$ cat config.mk
export PLATFORM = ihp-sg13g2
export DESIGN_NAME = i2c_slave_rx
export DESIGN_NICKNAME = d
export VERILOG_FILES = /design/src/rtl/i2c_slave_rx.sv
export SDC_FILE = /design/constraint.sdc
export NUM_CORES = 1
export LEC_CHECK = 0
export BUFFER_PORTS_ARGS = -buffer_cell sg13g2_buf_2
export CORE_MARGIN = 17
export CORE_UTILIZATION = 40
export DETAILED_ROUTE_END_ITERATION = 16
export GPL_TIMING_DRIVEN = 0
export HOLD_SLACK_MARGIN = 0.06
export PLACE_DENSITY_LB_ADDON = 0.12
export SYNTH_ARGS = -nofsm -noshare
export SYNTH_HDL_FRONTEND = slang
export SYNTH_SLANG_ARGS = --single-unit
$ cat constraint.sdc
create_clock -name clk_i -period 1.2 [get_ports clk_i]
set_input_delay 0.12 -clock clk_i [delete_from_list [all_inputs] [get_ports clk_i]]
set_output_delay 0.12 -clock clk_i [all_outputs]
set_load 0.01 [all_outputs]
$ cat src/rtl/i2c_slave_rx.sv
// i2c_slave_rx: receive-only I2C slave that matches a 7-bit address and recovers written bytes.
// Ports:
//   clk_i       system clock, all logic on its rising edge
//   reset_ni    asynchronous active-low reset
//   scl_i       raw SCL line, asynchronous to clk_i
//   sda_i       raw SDA line, asynchronous to clk_i
//   sda_oe_o    1 = pull SDA low (ACK), 0 = release
//   rx_data_o   last completed data byte
//   rx_valid_o  one-cycle strobe when rx_data_o is updated
//   rx_rw_o     R/W bit of the last matched address byte
//   busy_o      high from START until STOP or address mismatch
//   state_o     current FSM state (debug)
//   count_o     bits received in the current byte, 0..8
module i2c_slave_rx #(
    parameter logic [6:0] SLAVE_ADDR = 7'h2A
) (
    input  logic       clk_i,
    input  logic       reset_ni,
    input  logic       scl_i,
    input  logic       sda_i,
    output logic       sda_oe_o,
    output logic [7:0] rx_data_o,
    output logic       rx_valid_o,
    output logic       rx_rw_o,
    output logic       busy_o,
    output logic [2:0] state_o,
    output logic [3:0] count_o
);
    typedef enum logic [2:0] {
        IDLE     = 3'd0,
        ADDR     = 3'd1,
        ADDR_ACK = 3'd2,
        DATA     = 3'd3,
        DATA_ACK = 3'd4,
        IGNORE   = 3'd5
    } state_e;
    state_e     state_q, state_d;
    logic [1:0] scl_sync_q, sda_sync_q;
    logic       scl_d_q, sda_d_q;
    logic [3:0] count_q, count_d, count_inc;
    logic [7:0] shift_q, shift_d, shift_in, rx_data_q, rx_data_d;
    logic       rx_valid_q, rx_valid_d, rx_rw_q, rx_rw_d;
    logic       busy_q, busy_d, sda_oe_q, sda_oe_d;
    logic       scl_s, sda_s, scl_rise, scl_fall, start, stop;
    assign scl_s     = scl_sync_q[1];
    assign sda_s     = sda_sync_q[1];
    assign scl_rise  = scl_s & ~scl_d_q;
    assign scl_fall  = ~scl_s & scl_d_q;
    // SCL must be high on both taps so an SDA move coincident with an SCL edge is a data bit
    assign start     = scl_s & scl_d_q & sda_d_q & ~sda_s;
    assign stop      = scl_s & scl_d_q & ~sda_d_q & sda_s;
    assign shift_in  = {shift_q[6:0], sda_s};
    assign count_inc = (count_q == 4'd8) ? 4'd8 : count_q + 4'd1;
    // lines idle high, so the conditioning flops reset to 1 to avoid a false event
    always_ff @(posedge clk_i or negedge reset_ni) begin
        if (!reset_ni) begin
            scl_sync_q <= 2'b11;
            sda_sync_q <= 2'b11;
            scl_d_q    <= 1'b1;
            sda_d_q    <= 1'b1;
        end else begin
            scl_sync_q <= {scl_sync_q[0], scl_i};
            sda_sync_q <= {sda_sync_q[0], sda_i};
            scl_d_q    <= scl_s;
            sda_d_q    <= sda_s;
        end
    end
    always_ff @(posedge clk_i or negedge reset_ni) begin
        if (!reset_ni) begin
            state_q    <= IDLE;
            count_q    <= 4'd0;
            shift_q    <= 8'h00;
            rx_data_q  <= 8'h00;
            rx_valid_q <= 1'b0;
            rx_rw_q    <= 1'b0;
            busy_q     <= 1'b0;
            sda_oe_q   <= 1'b0;
        end else begin
            state_q    <= state_d;
            count_q    <= count_d;
            shift_q    <= shift_d;
            rx_data_q  <= rx_data_d;
            rx_valid_q <= rx_valid_d;
            rx_rw_q    <= rx_rw_d;
            busy_q     <= busy_d;
            sda_oe_q   <= sda_oe_d;
        end
    end
    always_comb begin
        state_d    = state_q;
        count_d    = count_q;
        shift_d    = shift_q;
        rx_data_d  = rx_data_q;
        rx_valid_d = 1'b0;
        rx_rw_d    = rx_rw_q;
        busy_d     = busy_q;
        sda_oe_d   = sda_oe_q;
        if (stop) begin
            state_d  = IDLE;
            busy_d   = 1'b0;
            sda_oe_d = 1'b0;
        end else if (start) begin
            state_d  = ADDR;
            count_d  = 4'd0;
            busy_d   = 1'b1;
            sda_oe_d = 1'b0;
        end else begin
            case (state_q)
                ADDR, DATA: begin
                    if (scl_rise) begin
                        shift_d = shift_in;
                        count_d = count_inc;
                        if (count_inc == 4'd8) begin
                            if (state_q == DATA) begin
                                rx_data_d  = shift_in;
                                rx_valid_d = 1'b1;
                                state_d    = DATA_ACK;
                            end else if (shift_in[7:1] == SLAVE_ADDR) begin
                                rx_rw_d = shift_in[0];
                                state_d = ADDR_ACK;
                            end else begin
                                state_d = IGNORE;
                                busy_d  = 1'b0;
                            end
                        end
                    end
                end
                // sda_oe_q doubles as the phase flag: first fall drives ACK, second fall ends it
                ADDR_ACK, DATA_ACK: begin
                    if (scl_fall) begin
                        sda_oe_d = ~sda_oe_q;
                        if (sda_oe_q) begin
                            count_d = 4'd0;
                            state_d = DATA;
                        end
                    end
                end
                default: ;
            endcase
        end
    end
    assign sda_oe_o   = sda_oe_q;
    assign rx_data_o  = rx_data_q;
    assign rx_valid_o = rx_valid_q;
    assign rx_rw_o    = rx_rw_q;
    assign busy_o     = busy_q;
    assign state_o    = state_q;
    assign count_o    = count_q;
endmodule

# Yosys cells after proc, flatten, opt, wreduce, memory -nomap -nowiden
# Cells that the tools add are included.
# word_totals
out_inout_bits,19
register_bits,32
word_cells,92
# classes
add_sub_neg,1
mux,32
n_reduce_logical,16
n_eq_ne,16
n_bitwise,15
# op_table
cell,n
3-bit 2-to-1 mux,8
4-bit 2-to-1 mux,5
3-bit nonzero test,6
1-bit 2-to-1 mux,17
4-bit inequality test (second input constant),4
3-bit inequality test (second input constant),5
5-bit AND reduction,3
4-bit equality test (second input constant),2
1-bit NOT,8
4-bit one-hot mux with 2 select lines,1
1-bit bitwise AND,7
7-bit by 6-bit equality test with 1-bit output (second input constant),1
7-bit AND reduction,1
3-bit by 2-bit equality test with 1-bit output (second input constant),2
3-bit one-hot mux with 2 select lines,1
6-bit AND reduction,1
4-bit by 1-bit adder with 4-bit output (second input constant),1
4-bit AND reduction,1
4-bit nonzero test,1
2-bit OR reduction,2
3-bit by 1-bit equality test with 1-bit output (second input constant),1
3-bit equality test (second input constant),1
2-bit AND reduction,1

# Depth between registers and ports, before layout
# Gate-level depths: netlist of the first run.
# depth
depth_word,8
mapped_depth,6
depth_no_buf,5

# Worst setup path after synthesis of the first run
# No wires, ideal clock.
# synth_path
path_kind,reg2reg
startpoint,"register state_q[0], in the netlist state_o[0]"
endpoint,"register state_q[0], in the netlist state_o[0]"
slack_ns,0.225
stages_incl_launch_ff,6
t_arrival_ns,0.856
synth_period_minus_slack_ns,0.975
required_ns,1.081
path_cell_list,dfrbpq_1 nor2b_2 nand2_2 a22oi_1 nor2_2 mux2_1
# synth_via
elab_chain_cells,7
# synth_rtl
element,line,text
start: declaration,37,"state_e state_q, state_d;"
start signal: assignment,79,state_q <= state_d;
3-bit by 2-bit equality test with 1-bit output,"108, 114",
3-bit 2-to-1 mux,114,if (state_q == DATA) begin
3-bit 2-to-1 mux,113,if (count_inc == 4'd8) begin
3-bit 2-to-1 mux,110,if (scl_rise) begin
3-bit one-hot mux with 2 select lines,108,case (state_q)
3-bit 2-to-1 mux,102,end else if (start) begin
3-bit 2-to-1 mux,98,if (stop) begin
# Several ways; a longest one is shown, not always the timed one. The select of a mux whose other input is x is not followed.
# A chain may end at the register's enable or synchronous reset.

# Final worst setup path of the first run
# layout_path
startpoint,"register state_q[0], in the netlist state_o[0]"
endpoint,"register rx_data_q[7], in the netlist rx_data_o[7]"
# layout_via
elab_chain_cells,3
# layout_rtl
element,line,text
3-bit by 2-bit equality test with 1-bit output / 3-bit by 1-bit equality test with 1-bit output (equally long branches),"108, 114",
2-bit OR reduction,108,
6-bit AND reduction (no source line) *,--,
end signal: assignment,82,rx_data_q <= rx_data_d;
end: declaration,41,"logic [7:0] shift_q, shift_d, shift_in, rx_data_q, rx_data_d;"
# Every way passes the cells marked *; elsewhere a longest branch is shown, timed or not.

==> impl_table.tex, run 1 <==
\begin{tabular}{lr}
\hline
Metric & Value \\
\hline
\multicolumn{2}{l}{\textbf{STA}} \\
Final setup violation count & 0 \\
Final TNS setup & 0 ns \\
Portion of the clock cycle consumed by the worst path in the final layout & between 90 and 100\% \\
Worst Max-Slew Pin Slew & about 0.24 ns \\
Setup repair after global routing missed its margin & no \\
Slew headroom & between 90\% and 100\% \\
Final number of hold-violating endpoints & 0 \\
Clock period minus worst slack & $\sim$1.1 ns \\
Final hold slack & 0.182 ns \\
Clock skew & roughly 0.0098 ns \\
Max-fanout violation count & 0 \\
Max Slew Vio Count & 0 \\
Maximum clock frequency & 905 MHz \\
\multicolumn{2}{l}{\textbf{Floorplan}} \\
Std-Cell Rows & 20 \\
Count of pins on the block boundary & 23 \\
Y dimension of the die & about 110 um \\
Area of the die & $\sim$13000 um\^{}2 \\
Initial standard-cell utilization of the core & a little over two fifths \\
Placeable core region & around 6000 um\^{}2 \\
Tap Cells & 0 \\
Die Width & between 100 and 150 um \\
\multicolumn{2}{l}{\textbf{Finish}} \\
Most frequent standard cell in the layout excluding fill and tap cells & dfrbpq\_1 \\
Most used cells in the layout excluding fill and tap cells & dfrbpq\_1 (29), buf\_2 (25), mux2\_1 (12) \\
Number of antenna diodes & 0 \\
Fraction of layout cells with a size suffix above 1 & between 20 and 30\% \\
Area growth, synth to finish & 16.9\% \\
Final Util & between 40\% and 50\% \\
Fill cell count & $\sim$350 \\
Post-layout net count & about 170 \\
\multicolumn{2}{l}{\textbf{CTS}} \\
Clock tree from TritonCTS & built \\
Clock Sink Count & 32 \\
Clock edge transition at the registers on the reported setup and hold paths & about 0.04 ns \\
Maximum buffer depth of the clock tree & 2 \\
Clock tree root driver cell & buf\_4 \\
Insertion delay to the later sink of the worst-skew pair & roughly 0.22 ns \\
Number of buffers created by CTS & 9 \\
Maximum level of the CTS H-tree & 3 \\
\multicolumn{2}{l}{\textbf{GRT}} \\
Wire length of the first global-routing pass & a little over 6000 um \\
GR Util All Layers & under 10\% \\
Initial antenna violation count & 0 \\
Pin count of the biggest net entering global routing & 9 \\
Residual overflow from global routing & 0 \\
Vias in the first global route & between 900 and 1000 \\
\multicolumn{2}{l}{\textbf{Status}} \\
Result of the run & finished, final reports clean \\
\multicolumn{2}{l}{\textbf{Power and ir drop}} \\
Clk pwr share & 18.3\% \\
Sw Ratio & around a fifth \\
Reg power frac & around two thirds \\
Pwr Density & 941 nW/um\^{}2 \\
Design internal power & around 2.2 mW \\
Power spent charging and discharging nets & around 0.57 mW \\
Logic pwr share & roughly 16\% \\
Max rail drop VDD & 6340 uV \\
Static Leak & between 200 and 250 nW \\
\multicolumn{2}{l}{\textbf{Logic synthesis}} \\
Synthesis-stage register bit count & 32 \\
Syn Nets & roughly 120 \\
Post-synth design cell area & around 2600 um\^{}2 \\
Area share of the leading cell type in the synthesized netlist & a little over 60\% \\
Library cell with the largest summed area after synthesis & dfrbpq\_1 \\
Post-Synthesis Cells & 120 \\
Sequential share of the synthesized area & about 61\% \\
Average cell area after synthesis & 21.3 um\^{}2 \\
Count of different cell masters after synthesis & 27 \\
Count of synthesis-stage warnings from yosys & 1 \\
Top post-synthesis cells by area & dfrbpq\_1 (61\%), mux2\_1 (8.5\%), nand3b\_1 (2.5\%) \\
\multicolumn{2}{l}{\textbf{Critical path}} \\
Kind of start point of the critical path & register \\
Startpoint-to-endpoint class of the critical path & reg2reg \\
Series of cell instances along the critical path & nor2b\_2 > and2\_1 > nand3b\_1 > buf\_4 > buf\_2 > mux2\_1 \\
Delay of the slowest critical-path stage & $\sim$0.22 ns \\
CP max stage cell & dfrbpq\_1 \\
Arrival time of the worst setup path & 1.20 ns \\
Required time worst endpoint & between 1 and 1.5 ns \\
Largest fanout on the critical path & 8 \\
Endpoint type of the worst setup path & register \\
\multicolumn{2}{l}{\textbf{Placement}} \\
PortBufs & 22 \\
Final HPWL DP & between 2000 and 3000 um \\
RePlAce Congestion & about 0.49 \\
\multicolumn{2}{l}{\textbf{Drt}} \\
Detailed-router iteration count before antenna repair & 4 \\
Per-cell via count in the routed design & roughly 6.0 \\
Metal3 layer wire length in the routed design & 1710 um \\
Wl on Metal2 & 2060 um \\
Aggregate routed wire length & 3840 um \\
Avg WL per Cell & between 20 and 25 um \\
DRC viols & 0 \\
Metal4 Wirelength & about 63 um \\
Number of vias in the routed layout & 968 \\
Number of nets still failing antenna checks after routing & 0 \\
Starting DRT DRC Count & 50 \\
\multicolumn{2}{l}{\textbf{Job}} \\
Reported max-cap violation count & 0 \\
\multicolumn{2}{l}{\textbf{Min path}} \\
Hold Path Class & reg2reg \\
\hline
\end{tabular}
==> final cells by class <==
class / instances / area [um^2] / share of cell area [%]
inverters: 7 / 38.1 / 1.28
plain buffers: 1 / 14.5 / 0.487
multi-input cells: 80 / 931 / 31.2
flip-flops and latches: 32 / 1570 / 52.7
repair buffers: 32 / 296 / 9.91
clock buffers: 9 / 131 / 4.38
==> per-layer routing <==
layer	global-route usage (%)	vias to the layer above	part of all wire, %
Metal1	-	521	-
Metal2	11.6	434	54
Metal3	7.09	13	45
Metal4	0	0	1.6
Metal5	0	-	0
==> timing repair <==
item	CTS	global route
setup endpoints to repair	6	9
hold buffers	2	0
setup buffers	1	0
resized for setup	1	4
endpoints found under the hold margin	2	0
pin swaps	1	0
==> worst paths after layout <==
kind,slack (ns),to,cells past startpoint,startpoint
min in group asynchronous,0.23,shift_q[3]$_DFFE_PN0P_,2,reset_ni
worst min register to register,0.18,scl_sync_q[1]$_DFF_PN1_,0,scl_sync_q[0]$_DFF_PN1_
worst max-delay path,0.09,rx_data_o[7]$_DFFE_PN0P_,6,state_o[0]$_DFFE_PN0P_
max in group asynchronous,0.44,rx_data_o[2]$_DFFE_PN0P_,4,reset_ni
worst max register to register,0.09,rx_data_o[7]$_DFFE_PN0P_,6,state_o[0]$_DFFE_PN0P_
worst min-delay path,0.18,scl_sync_q[1]$_DFF_PN1_,0,scl_sync_q[0]$_DFF_PN1_
==> per-stage QoR <==
step                setup slack (ns)  instance area, um^2  std cells  total power [mW]
detailed placement          -0.00732                 2800        149              2.30
global placement              0.0957                 2750        142              2.28
finish                        0.0948                 2980        161              2.81
floorplan                      0.225                 2550        120              2.13
global route                 0.00693                 2980        161              2.94
CTS                           0.0433                 2980        161              2.83
==> power by group through the flow <==
| stage | clock network (mW) | logic [mW] | registers (mW) |
|---|---|---|---|
| 4_1_cts | 0.531 | 0.445 | 1.85 |
| 6_report | 0.514 | 0.441 | 1.85 |
| 2_1_floorplan | 0 | 0.287 | 1.84 |
| 3_3_place_gp | 0 | 0.425 | 1.86 |
| 5_1_grt | 0.575 | 0.486 | 1.88 |
| 3_5_place_dp | 0 | 0.434 | 1.86 |
==> worst max-delay path: cells and delay by family (launching register included) <==
family	cells	cell delay, ns
simple gates	3	0.39
buf+inv	2	0.23
flops	1	0.22
mux	1	0.15
==> registers in the layout, summed over array words and instances (netlist names), 2 cells and up <==
signal,cells
count_o,4
rx_data_o,8
scl_sync_q,2
sda_sync_q,2
shift_q,7
state_o,3
==> synthesized netlist by cell type, drive strengths merged <==
master  count
nor3        3
dfrbpq     32
buf         1
nor4        1
or3         1
a21oi       3
mux2       15
nor2b       5
nand2b      5
or4         1
inv         7
and3        2
o21ai       6
a21o        3
nand3       2
xnor2       1
a221oi      1
nor2        7
and2        6
nand2       8
a22oi       3
xor2        2
nand3b      5
==> logic make-up after synthesis <==
logic type | share of synthesized area (%)
compound gates | 6.54
xor+xnor | 1.71
buf+inv | 2.06
flops | 61.5
mux | 10.9
simple gates | 17.4
Power figures use the tool's default switching activity.
==> inputs of run 2 (changes only) <==
--- a/config.mk
+++ b/config.mk
@@ -7,8 +7,9 @@
 export LEC_CHECK = 0
 export BUFFER_PORTS_ARGS = -buffer_cell sg13g2_buf_2
 export CORE_MARGIN = 17
-export CORE_UTILIZATION = 40
+export CORE_UTILIZATION = 55
 export DETAILED_ROUTE_END_ITERATION = 16
+export GPL_ROUTABILITY_DRIVEN = 0
 export GPL_TIMING_DRIVEN = 0
 export HOLD_SLACK_MARGIN = 0.06
 export PLACE_DENSITY_LB_ADDON = 0.12
==> run 2 against run 1 <==
  * Sequential share of layout area is 0.71 points higher
  * Highest routed layer unchanged
  * Routed wire length hardly changed
  * Worst setup slack better by 0.022 ns
  * Die area is 20% lower
  * Largest cell class unchanged
  * Largest power group unchanged
==> impl_table.tex, run 2 (synthesis gave the netlist of run 1 again) <==
\begin{tabular}{lr}
\hline
Metric & Value \\
\hline
\multicolumn{2}{l}{\textbf{GRT}} \\
Metal2 usage & 13.8\% (+2.2 points) \\
GR Util All Layers & 5.72\% (+1.2 points) \\
Vias in the first global route & 1060 (+6.9\%) \\
Global Route Metal3 Usage & 9.59\% (+2.5 points) \\
Wire length of the first global-routing pass & 6300 um (+3.2\%) \\
Initial antenna violation count & 0 (unchanged) \\
Residual overflow from global routing & 0 (unchanged) \\
Pin count of the biggest net entering global routing & 9 (unchanged) \\
Global routing usage on Metal4 & 0\% (unchanged) \\
Grt peak-use layer & Metal2 \\
\multicolumn{2}{l}{\textbf{Drt}} \\
DRC viols & 0 (unchanged) \\
Per-cell via count in the routed design & 6.09 (+1.2\%) \\
Metal4 Wirelength & 48 um (-24\%) \\
Number of nets still failing antenna checks after routing & 0 (unchanged) \\
Metal3 layer wire length in the routed design & 1780 um (+4.3\%) \\
Starting DRT DRC Count & 20 (-60\%) \\
Wl on Metal2 & 2010 um (-2.7\%) \\
Avg WL per Cell & 23.7 um (-0.54\%) \\
Aggregate routed wire length & 3840 um (about the same) \\
Number of vias in the routed layout & 986 (+1.9\%) \\
Detailed-router iteration count before antenna repair & 4 (unchanged) \\
\multicolumn{2}{l}{\textbf{STA}} \\
Final TNS setup & 0 ns (unchanged) \\
Slew headroom & 90.0\% (-0.20 points) \\
Setup WS post-layout & 0.116 ns (+0.0217 ns) \\
Worst Max-Slew Pin Slew & 0.250 ns (+0.00496 ns) \\
Final setup violation count & 0 (unchanged) \\
Clock period minus worst slack & 1.08 ns (-0.0217 ns) \\
Final hold slack & 0.193 ns (+0.0110 ns) \\
Portion of the clock cycle consumed by the worst path in the final layout & 90.3\% (-1.8 points) \\
Clock skew & 0.00843 ns (-0.00140 ns) \\
Max Slew Vio Count & 0 (unchanged) \\
Setup repair after global routing missed its margin & no \\
Max-fanout violation count & 0 (unchanged) \\
Final number of hold-violating endpoints & 0 (unchanged) \\
Maximum clock frequency & 923 MHz (+2.0\%) \\
\multicolumn{2}{l}{\textbf{CTS}} \\
Clock Sink Count & 32 (unchanged) \\
Clock edge transition at the registers on the reported setup and hold paths & 0.05 ns (about the same) \\
Maximum buffer depth of the clock tree & 2 (unchanged) \\
Number of buffers created by CTS & 9 (unchanged) \\
Insertion delay to the later sink of the worst-skew pair & 0.23 ns (about the same) \\
Clock tree from TritonCTS & built \\
Maximum level of the CTS H-tree & 3 (unchanged) \\
Clock tree root driver cell & buf\_2 \\
\multicolumn{2}{l}{\textbf{Power and ir drop}} \\
Max rail drop VDD & 5300 uV (-16\%) \\
Design internal power & 2.11 mW (-5.6\%) \\
Sum of internal, switching and leakage power & 2.67 mW (-4.9\%) \\
Power spent charging and discharging nets & 0.559 mW (-1.8\%) \\
Logic pwr share & 16.8\% (+1.1 points) \\
Sw Ratio & 20.9\% (+0.66 points) \\
Reg power frac & 69.3\% (+3.3 points) \\
Clk pwr share & 13.9\% (-4.4 points) \\
Static Leak & 104 nW (-49\%) \\
Pwr Density & 907 nW/um\^{}2 (-3.7\%) \\
\multicolumn{2}{l}{\textbf{Finish}} \\
Final Util & 67.8\% (+18 points) \\
Fraction of layout cells with a size suffix above 1 & 28.4\% (-0.18 points) \\
Area growth, synth to finish & 15.5\% \\
Area of all placed cells without fillers & 2950 um\^{}2 (-1.2\%) \\
Most frequent standard cell in the layout excluding fill and tap cells & buf\_2 \\
Number of flip-flops in the largest register & 8 (unchanged) \\
Fill cell count & 211 (-39\%) \\
Number of antenna diodes & 0 (unchanged) \\
Post-layout net count & 168 (+0.60\%) \\
Finished Layout Cells & 162 (+0.62\%) \\
Most used cells in the layout excluding fill and tap cells & buf\_2 (32), dfrbpq\_1 (28), mux2\_1 (12) \\
\multicolumn{2}{l}{\textbf{Critical path}} \\
Required time worst endpoint & 1.31 ns (about the same) \\
Endpoint type of the worst setup path & register \\
Largest fanout on the critical path & 8 (unchanged) \\
Kind of start point of the critical path & register \\
Startpoint-to-endpoint class of the critical path & reg2reg \\
FF-to-FF path depth & 6 (unchanged) \\
Arrival time of the worst setup path & 1.20 ns (about the same) \\
\multicolumn{2}{l}{\textbf{Job}} \\
Reported max-cap violation count & 0 (unchanged) \\
\multicolumn{2}{l}{\textbf{Placement}} \\
Number of instances in the placed design & 149 (unchanged) \\
Setup Slack @ Placement & -0.0177 ns (-0.0104 ns) \\
PortBufs & 22 (unchanged) \\
Instance area after placement & 2800 um\^{}2 (unchanged) \\
Final HPWL DP & 2820 um (-0.16\%) \\
\multicolumn{2}{l}{\textbf{Floorplan}} \\
Std-Cell Rows & 17 (-15\%) \\
Die Width & 102 um (-10\%) \\
Area of the die & 10400 um\^{}2 (-20\%) \\
Tap Cells & 0 (unchanged) \\
Count of pins on the block boundary & 23 (unchanged) \\
Placeable core region & 4350 um\^{}2 (-27\%) \\
Y dimension of the die & 102 um (-10\%) \\
Initial standard-cell utilization of the core & 58.7\% (+16 points) \\
\multicolumn{2}{l}{\textbf{Min path}} \\
Hold Path Class & in2async \\
\multicolumn{2}{l}{\textbf{Status}} \\
Result of the run & finished, final reports clean \\
\hline
\end{tabular}
-- run 2: cell count changes in the layout (fill, tap and decap cells not counted) --
cell      change
buf_4         -8
buf_2         +7
buf_1         +2
dfrbpq_1      -1
dfrbpq_2      +1
-- run 2: area by class of cell --
| cell class | count | area (um^2) | area share [%] |
|---|---|---|---|
| Multi-Input combinational cell | 80 | 931 | 31.6 |
| Buffer | 1 | 14.5 | 0.493 |
| Sequential cell | 32 | 1570 | 53.4 |
| Inverter | 7 | 38.1 | 1.29 |
| Timing Repair Buffer | 33 | 307 | 10.4 |
| Clock buffer | 9 | 81.6 | 2.77 |
-- run 2: routing by layer --
metal	up-vias	part of all wire (%)
Metal1	522	-
Metal2	454	52
Metal3	10	46
Metal4	0	1.3
Metal5	-	0
-- run 2: critical path: stages, from the launching register on --
cell and delay, ns:
dfrbpq_1 0.22, nor2b_2 0.15, nand2_2 0.08, buf_2 0.13
a22oi_1 0.15, nor2_2 0.09, mux2_1 0.14
-- run 2: worst paths after layout --
path | from | endpoint | slack (ns)
setup / recovery | scl_d_q$_DFF_PN1_ | state_o[0]$_DFFE_PN0P_ | 0.12
hold / removal | reset_ni | shift_q[5]$_DFFE_PN0P_ | 0.19
setup reg to reg | scl_d_q$_DFF_PN1_ | state_o[0]$_DFFE_PN0P_ | 0.12
hold reg to reg | scl_sync_q[0]$_DFF_PN1_ | scl_sync_q[1]$_DFF_PN1_ | 0.20
max in group asynchronous | reset_ni | rx_data_o[3]$_DFFE_PN0P_ | 0.43
min in group clk_i | scl_sync_q[0]$_DFF_PN1_ | scl_sync_q[1]$_DFF_PN1_ | 0.20
-- run 2: timing repair --
action,4_1_cts,5_1_grt
hold buffers,2,0
hold endpoints to repair,2,0
resized for setup,1,6
setup buffers,0,2
setup endpoints to repair,6,9
pin swaps,0,2
-- run 2: power groups by stage --
stage	registers (mW)	clock network (mW)	logic [mW]
after floorplan	1.84	0	0.287
after CTS	1.84	0.385	0.442
after detailed placement	1.87	0	0.434
final	1.85	0.372	0.449
after global routing	1.87	0.433	0.499
after global placement	1.85	0	0.422
==> inputs of run 3 (changes only) <==
--- a/config.mk
+++ b/config.mk
@@ -5,6 +5,7 @@
 export SDC_FILE = /design/constraint.sdc
 export NUM_CORES = 1
 export LEC_CHECK = 0
+export ABC_AREA = 1
 export BUFFER_PORTS_ARGS = -buffer_cell sg13g2_buf_2
 export CORE_MARGIN = 17
 export CORE_UTILIZATION = 55
==> run 3 against run 2 <==
  * Highest routed layer unchanged
  * Routed wire length grew 7.0%
  * Maximum frequency shrank 5.2%
  * Total power grew 11%
  * Critical endpoint is now rx_data_o[5]$_DFFE_PN0P_
  * Hold slack gained 0.0080 ns
==> impl_table.tex, run 3 <==
\begin{tabular}{lr}
\hline
Metric & Value \\
\hline
\multicolumn{2}{l}{\textbf{Finish}} \\
Fraction of layout cells with a size suffix above 1 & 24.0\% (-4.4 points) \\
Most used cells in the layout excluding fill and tap cells & buf\_2 (34), nand2\_1 (32), dfrbpq\_1 (27) \\
Most frequent standard cell in the layout excluding fill and tap cells & buf\_2 \\
Post-layout net count & 214 (+27\%) \\
Number of antenna diodes & 0 (unchanged) \\
Area growth, synth to finish & 20.3\% \\
Number of flip-flops in the largest register & 8 (unchanged) \\
Final Util & 70.8\% (+3.0 points) \\
Fill cell count & 223 (+5.7\%) \\
\multicolumn{2}{l}{\textbf{GRT}} \\
Residual overflow from global routing & 0 (unchanged) \\
Vias in the first global route & 1177 (+11\%) \\
Wire length of the first global-routing pass & 6600 um (+4.7\%) \\
GR Util All Layers & 5.83\% (+0.11 points) \\
Pin count of the biggest net entering global routing & 9 (unchanged) \\
Initial antenna violation count & 0 (unchanged) \\
\multicolumn{2}{l}{\textbf{CTS}} \\
Clock tree root driver cell & buf\_2 \\
Clock Sink Count & 32 (unchanged) \\
Maximum buffer depth of the clock tree & 2 (unchanged) \\
Number of buffers created by CTS & 9 (unchanged) \\
Clock edge transition at the registers on the reported setup and hold paths & 0.05 ns (about the same) \\
Insertion delay to the later sink of the worst-skew pair & 0.24 ns (about the same) \\
Clock tree from TritonCTS & built \\
Maximum level of the CTS H-tree & 3 (unchanged) \\
\multicolumn{2}{l}{\textbf{Drt}} \\
Aggregate routed wire length & 4110 um (+7.0\%) \\
Starting DRT DRC Count & 55 (+180\%) \\
Number of nets still failing antenna checks after routing & 0 (unchanged) \\
DRC viols & 0 (unchanged) \\
Number of vias in the routed layout & 1188 (+20\%) \\
Wl on Metal2 & 2100 um (+4.6\%) \\
Per-cell via count in the routed design & 5.71 (-6.2\%) \\
Detailed-router iteration count before antenna repair & 4 (unchanged) \\
Metal3 layer wire length in the routed design & 1850 um (+3.9\%) \\
Uppermost routed layer & Metal4 \\
Metal4 Wirelength & 157 um (+230\%) \\
Avg WL per Cell & 19.8 um (-17\%) \\
\multicolumn{2}{l}{\textbf{STA}} \\
Clock skew & 0.00445 ns (-0.00399 ns) \\
Final setup violation count & 0 (unchanged) \\
Portion of the clock cycle consumed by the worst path in the final layout & 95.2\% (+5.0 points) \\
Final TNS setup & 0 ns (unchanged) \\
Maximum clock frequency & 875 MHz (-5.2\%) \\
Worst Max-Slew Pin Slew & 0.250 ns (-0.000165 ns) \\
Max-fanout violation count & 0 (unchanged) \\
Final number of hold-violating endpoints & 0 (unchanged) \\
Slew headroom & 90.0\% (about the same) \\
Max Slew Vio Count & 0 (unchanged) \\
Setup WS post-layout & 0.0571 ns (-0.0594 ns) \\
Setup repair after global routing missed its margin & yes \\
Clock period minus worst slack & 1.14 ns (+0.0594 ns) \\
Final hold slack & 0.201 ns (+0.00798 ns) \\
\multicolumn{2}{l}{\textbf{Min path}} \\
WHS Endpoint & sda\_sync\_q[1]\$\_DFF\_PN1\_ \\
Hold Path Depth & 0 \\
Hold Path Class & reg2reg \\
Start point of the worst min-delay path & sda\_sync\_q[0]\$\_DFF\_PN1\_ \\
\multicolumn{2}{l}{\textbf{Critical path}} \\
Launching point of the worst reg2reg path & count\_o[1]\$\_DFFE\_PN0P\_ \\
Top Family by Delay on Critical Path & simple AND/OR/NAND/NOR gates \\
CP max stage cell & dfrbpq\_2 \\
Largest fanout on the critical path & 8 (unchanged) \\
Arrival time of the worst setup path & 1.24 ns (+0.04 ns) \\
Setup crit start & count\_o[1]\$\_DFFE\_PN0P\_ \\
Startpoint-to-endpoint class of the critical path & reg2reg \\
Endpoint of the worst register-to-register path & rx\_data\_o[5]\$\_DFFE\_PN0P\_ \\
Kind of start point of the critical path & register \\
Endpoint type of the worst setup path & register \\
Worst reg2reg setup slack & 0.06 ns (-0.06 ns) \\
Critical path buffers and inverters & 3 (+2) \\
Delay of the slowest critical-path stage & 0.23 ns (about the same) \\
Required time worst endpoint & 1.30 ns (about the same) \\
FF-to-FF path depth & 9 (+3) \\
Series of cell instances along the critical path & nand2\_2 > xnor2\_1 > nor2\_1 > nand3\_1 > inv\_2 > nand2\_2 > buf\_8 > buf\_8 > o21ai\_1 \\
\multicolumn{2}{l}{\textbf{Placement}} \\
Setup Slack @ Placement & -0.226 ns (-0.208 ns) \\
Final HPWL DP & 2910 um (+3.2\%) \\
PortBufs & 22 (unchanged) \\
\multicolumn{2}{l}{\textbf{Logic synthesis}} \\
Top post-synthesis cells by area & dfrbpq\_1 (61\%), nand2\_1 (9.1\%), o21ai\_1 (8.2\%) \\
Sequential share of the synthesized area & 61.3\% (-0.18 points) \\
Post-Synthesis Cells & 153 (+28\%) \\
Count of synthesis-stage warnings from yosys & 1 (unchanged) \\
Count of different cell masters after synthesis & 19 (-30\%) \\
Library cell with the largest summed area after synthesis & dfrbpq\_1 \\
Synthesis-stage register bit count & 32 (unchanged) \\
Area share of the leading cell type in the synthesized netlist & 61.3\% (-0.18 points) \\
Post-synth design cell area & 2560 um\^{}2 (+0.28\%) \\
Average cell area after synthesis & 16.7 um\^{}2 (-21\%) \\
Synth top cells by count & dfrbpq\_1 (32), nand2\_1 (32), o21ai\_1 (23) \\
Main flop type after synthesis & dfrbpq\_1 \\
Syn Nets & 157 (+27\%) \\
\multicolumn{2}{l}{\textbf{Floorplan}} \\
Placeable core region & 4350 um\^{}2 (unchanged) \\
Count of pins on the block boundary & 23 (unchanged) \\
Die Width & 102 um (about the same) \\
Initial standard-cell utilization of the core & 58.8\% (+0.17 points) \\
Std-Cell Rows & 17 (unchanged) \\
Tap Cells & 0 (unchanged) \\
Y dimension of the die & 102 um (about the same) \\
Area of the die & 10400 um\^{}2 (+0.19\%) \\
\multicolumn{2}{l}{\textbf{Power and ir drop}} \\
Static Leak & 94.4 nW (-9.3\%) \\
Max rail drop VDD & 10000 uV (+89\%) \\
Sum of internal, switching and leakage power & 2.96 mW (+11\%) \\
Pwr Density & 962 nW/um\^{}2 (+6.1\%) \\
\multicolumn{2}{l}{\textbf{Status}} \\
Result of the run & finished, final reports clean \\
\multicolumn{2}{l}{\textbf{Job}} \\
Reported max-cap violation count & 0 (unchanged) \\
\hline
\end{tabular}
==> run 3: cell types whose count changed in the layout (fill, tap and decap cells not counted), moves of 3 or more <==
cell	before	now
a21o_1	3	0
nand3_1	2	11
o21ai_1	6	23
a22oi_1	3	0
and2_1	6	0
nand3b_1	5	0
nand2_1	7	32
inv_1	7	19
mux2_1	12	0
buf_1	7	20
mux2_2	3	0
==> run 3: cell type report <==
cell class                      count  area [um^2]  area share [%]
Timing Repair Buffer               47          428            13.9
Inverter                           21          118            3.83
Multi-Input combinational cell     96          835            27.1
Clock buffer                        9         81.6            2.65
Buffer                              3         38.1            1.24
Sequential cell                    32         1580            51.2
==> run 3: logic make-up (layout without fill, tap and decap cells) <==
kind of cell | count (synthesis) | after routing | share of synthesized area, %
buffers and inverters | 25 | 80 | 6.38
and+or+nand+nor | 70 | 70 | 22.7
AOI/OAI and AO/OA | 24 | 24 | 8.51
xor gates and xnor gates | 2 | 2 | 1.13
DFF | 32 | 32 | 61.3
==> run 3: report_power, final <==
group          switching (mW)  internal, mW
Sequential              0.127          1.78
Combinational           0.378         0.304
Clock                   0.227         0.146
==> run 3: per-layer routing <==
layer / GRT usage [%] / up-vias
Metal1: - / 627
Metal2: 14.4 / 525
Metal3: 9.52 / 36
Metal4: 0 / 0
Metal5: 0 / -
==> run 3: worst max path at each step <==
stage	end	slack, ns	depth (start not counted)
after floorplan	rx_data_o[0]$_DFFE_PN0P_	0.11	8
after global placement	rx_data_o[5]$_DFFE_PN0P_	-0.02	8
after detailed placement	rx_data_o[5]$_DFFE_PN0P_	-0.23	9
after CTS	rx_data_o[5]$_DFFE_PN0P_	0.03	9
after global routing	rx_data_o[5]$_DFFE_PN0P_	-0.06	9
final	rx_data_o[5]$_DFFE_PN0P_	0.06	9
==> run 3: stage by stage <==
stage,instances,cell area (um^2)
6_report,208,3080
2_1_floorplan,153,2560
5_1_grt,208,3080
4_1_cts,196,2960
3_3_place_gp,175,2760
3_5_place_dp,183,2820
==> run 3: what timing repair did <==
item	CTS	global route
endpoints found under the setup margin	10	19
endpoints found under the hold margin	2	0
resized for setup	5	8
hold buffers	2	0
pin swaps	1	6
setup buffers	2	14
gates cloned	0	0
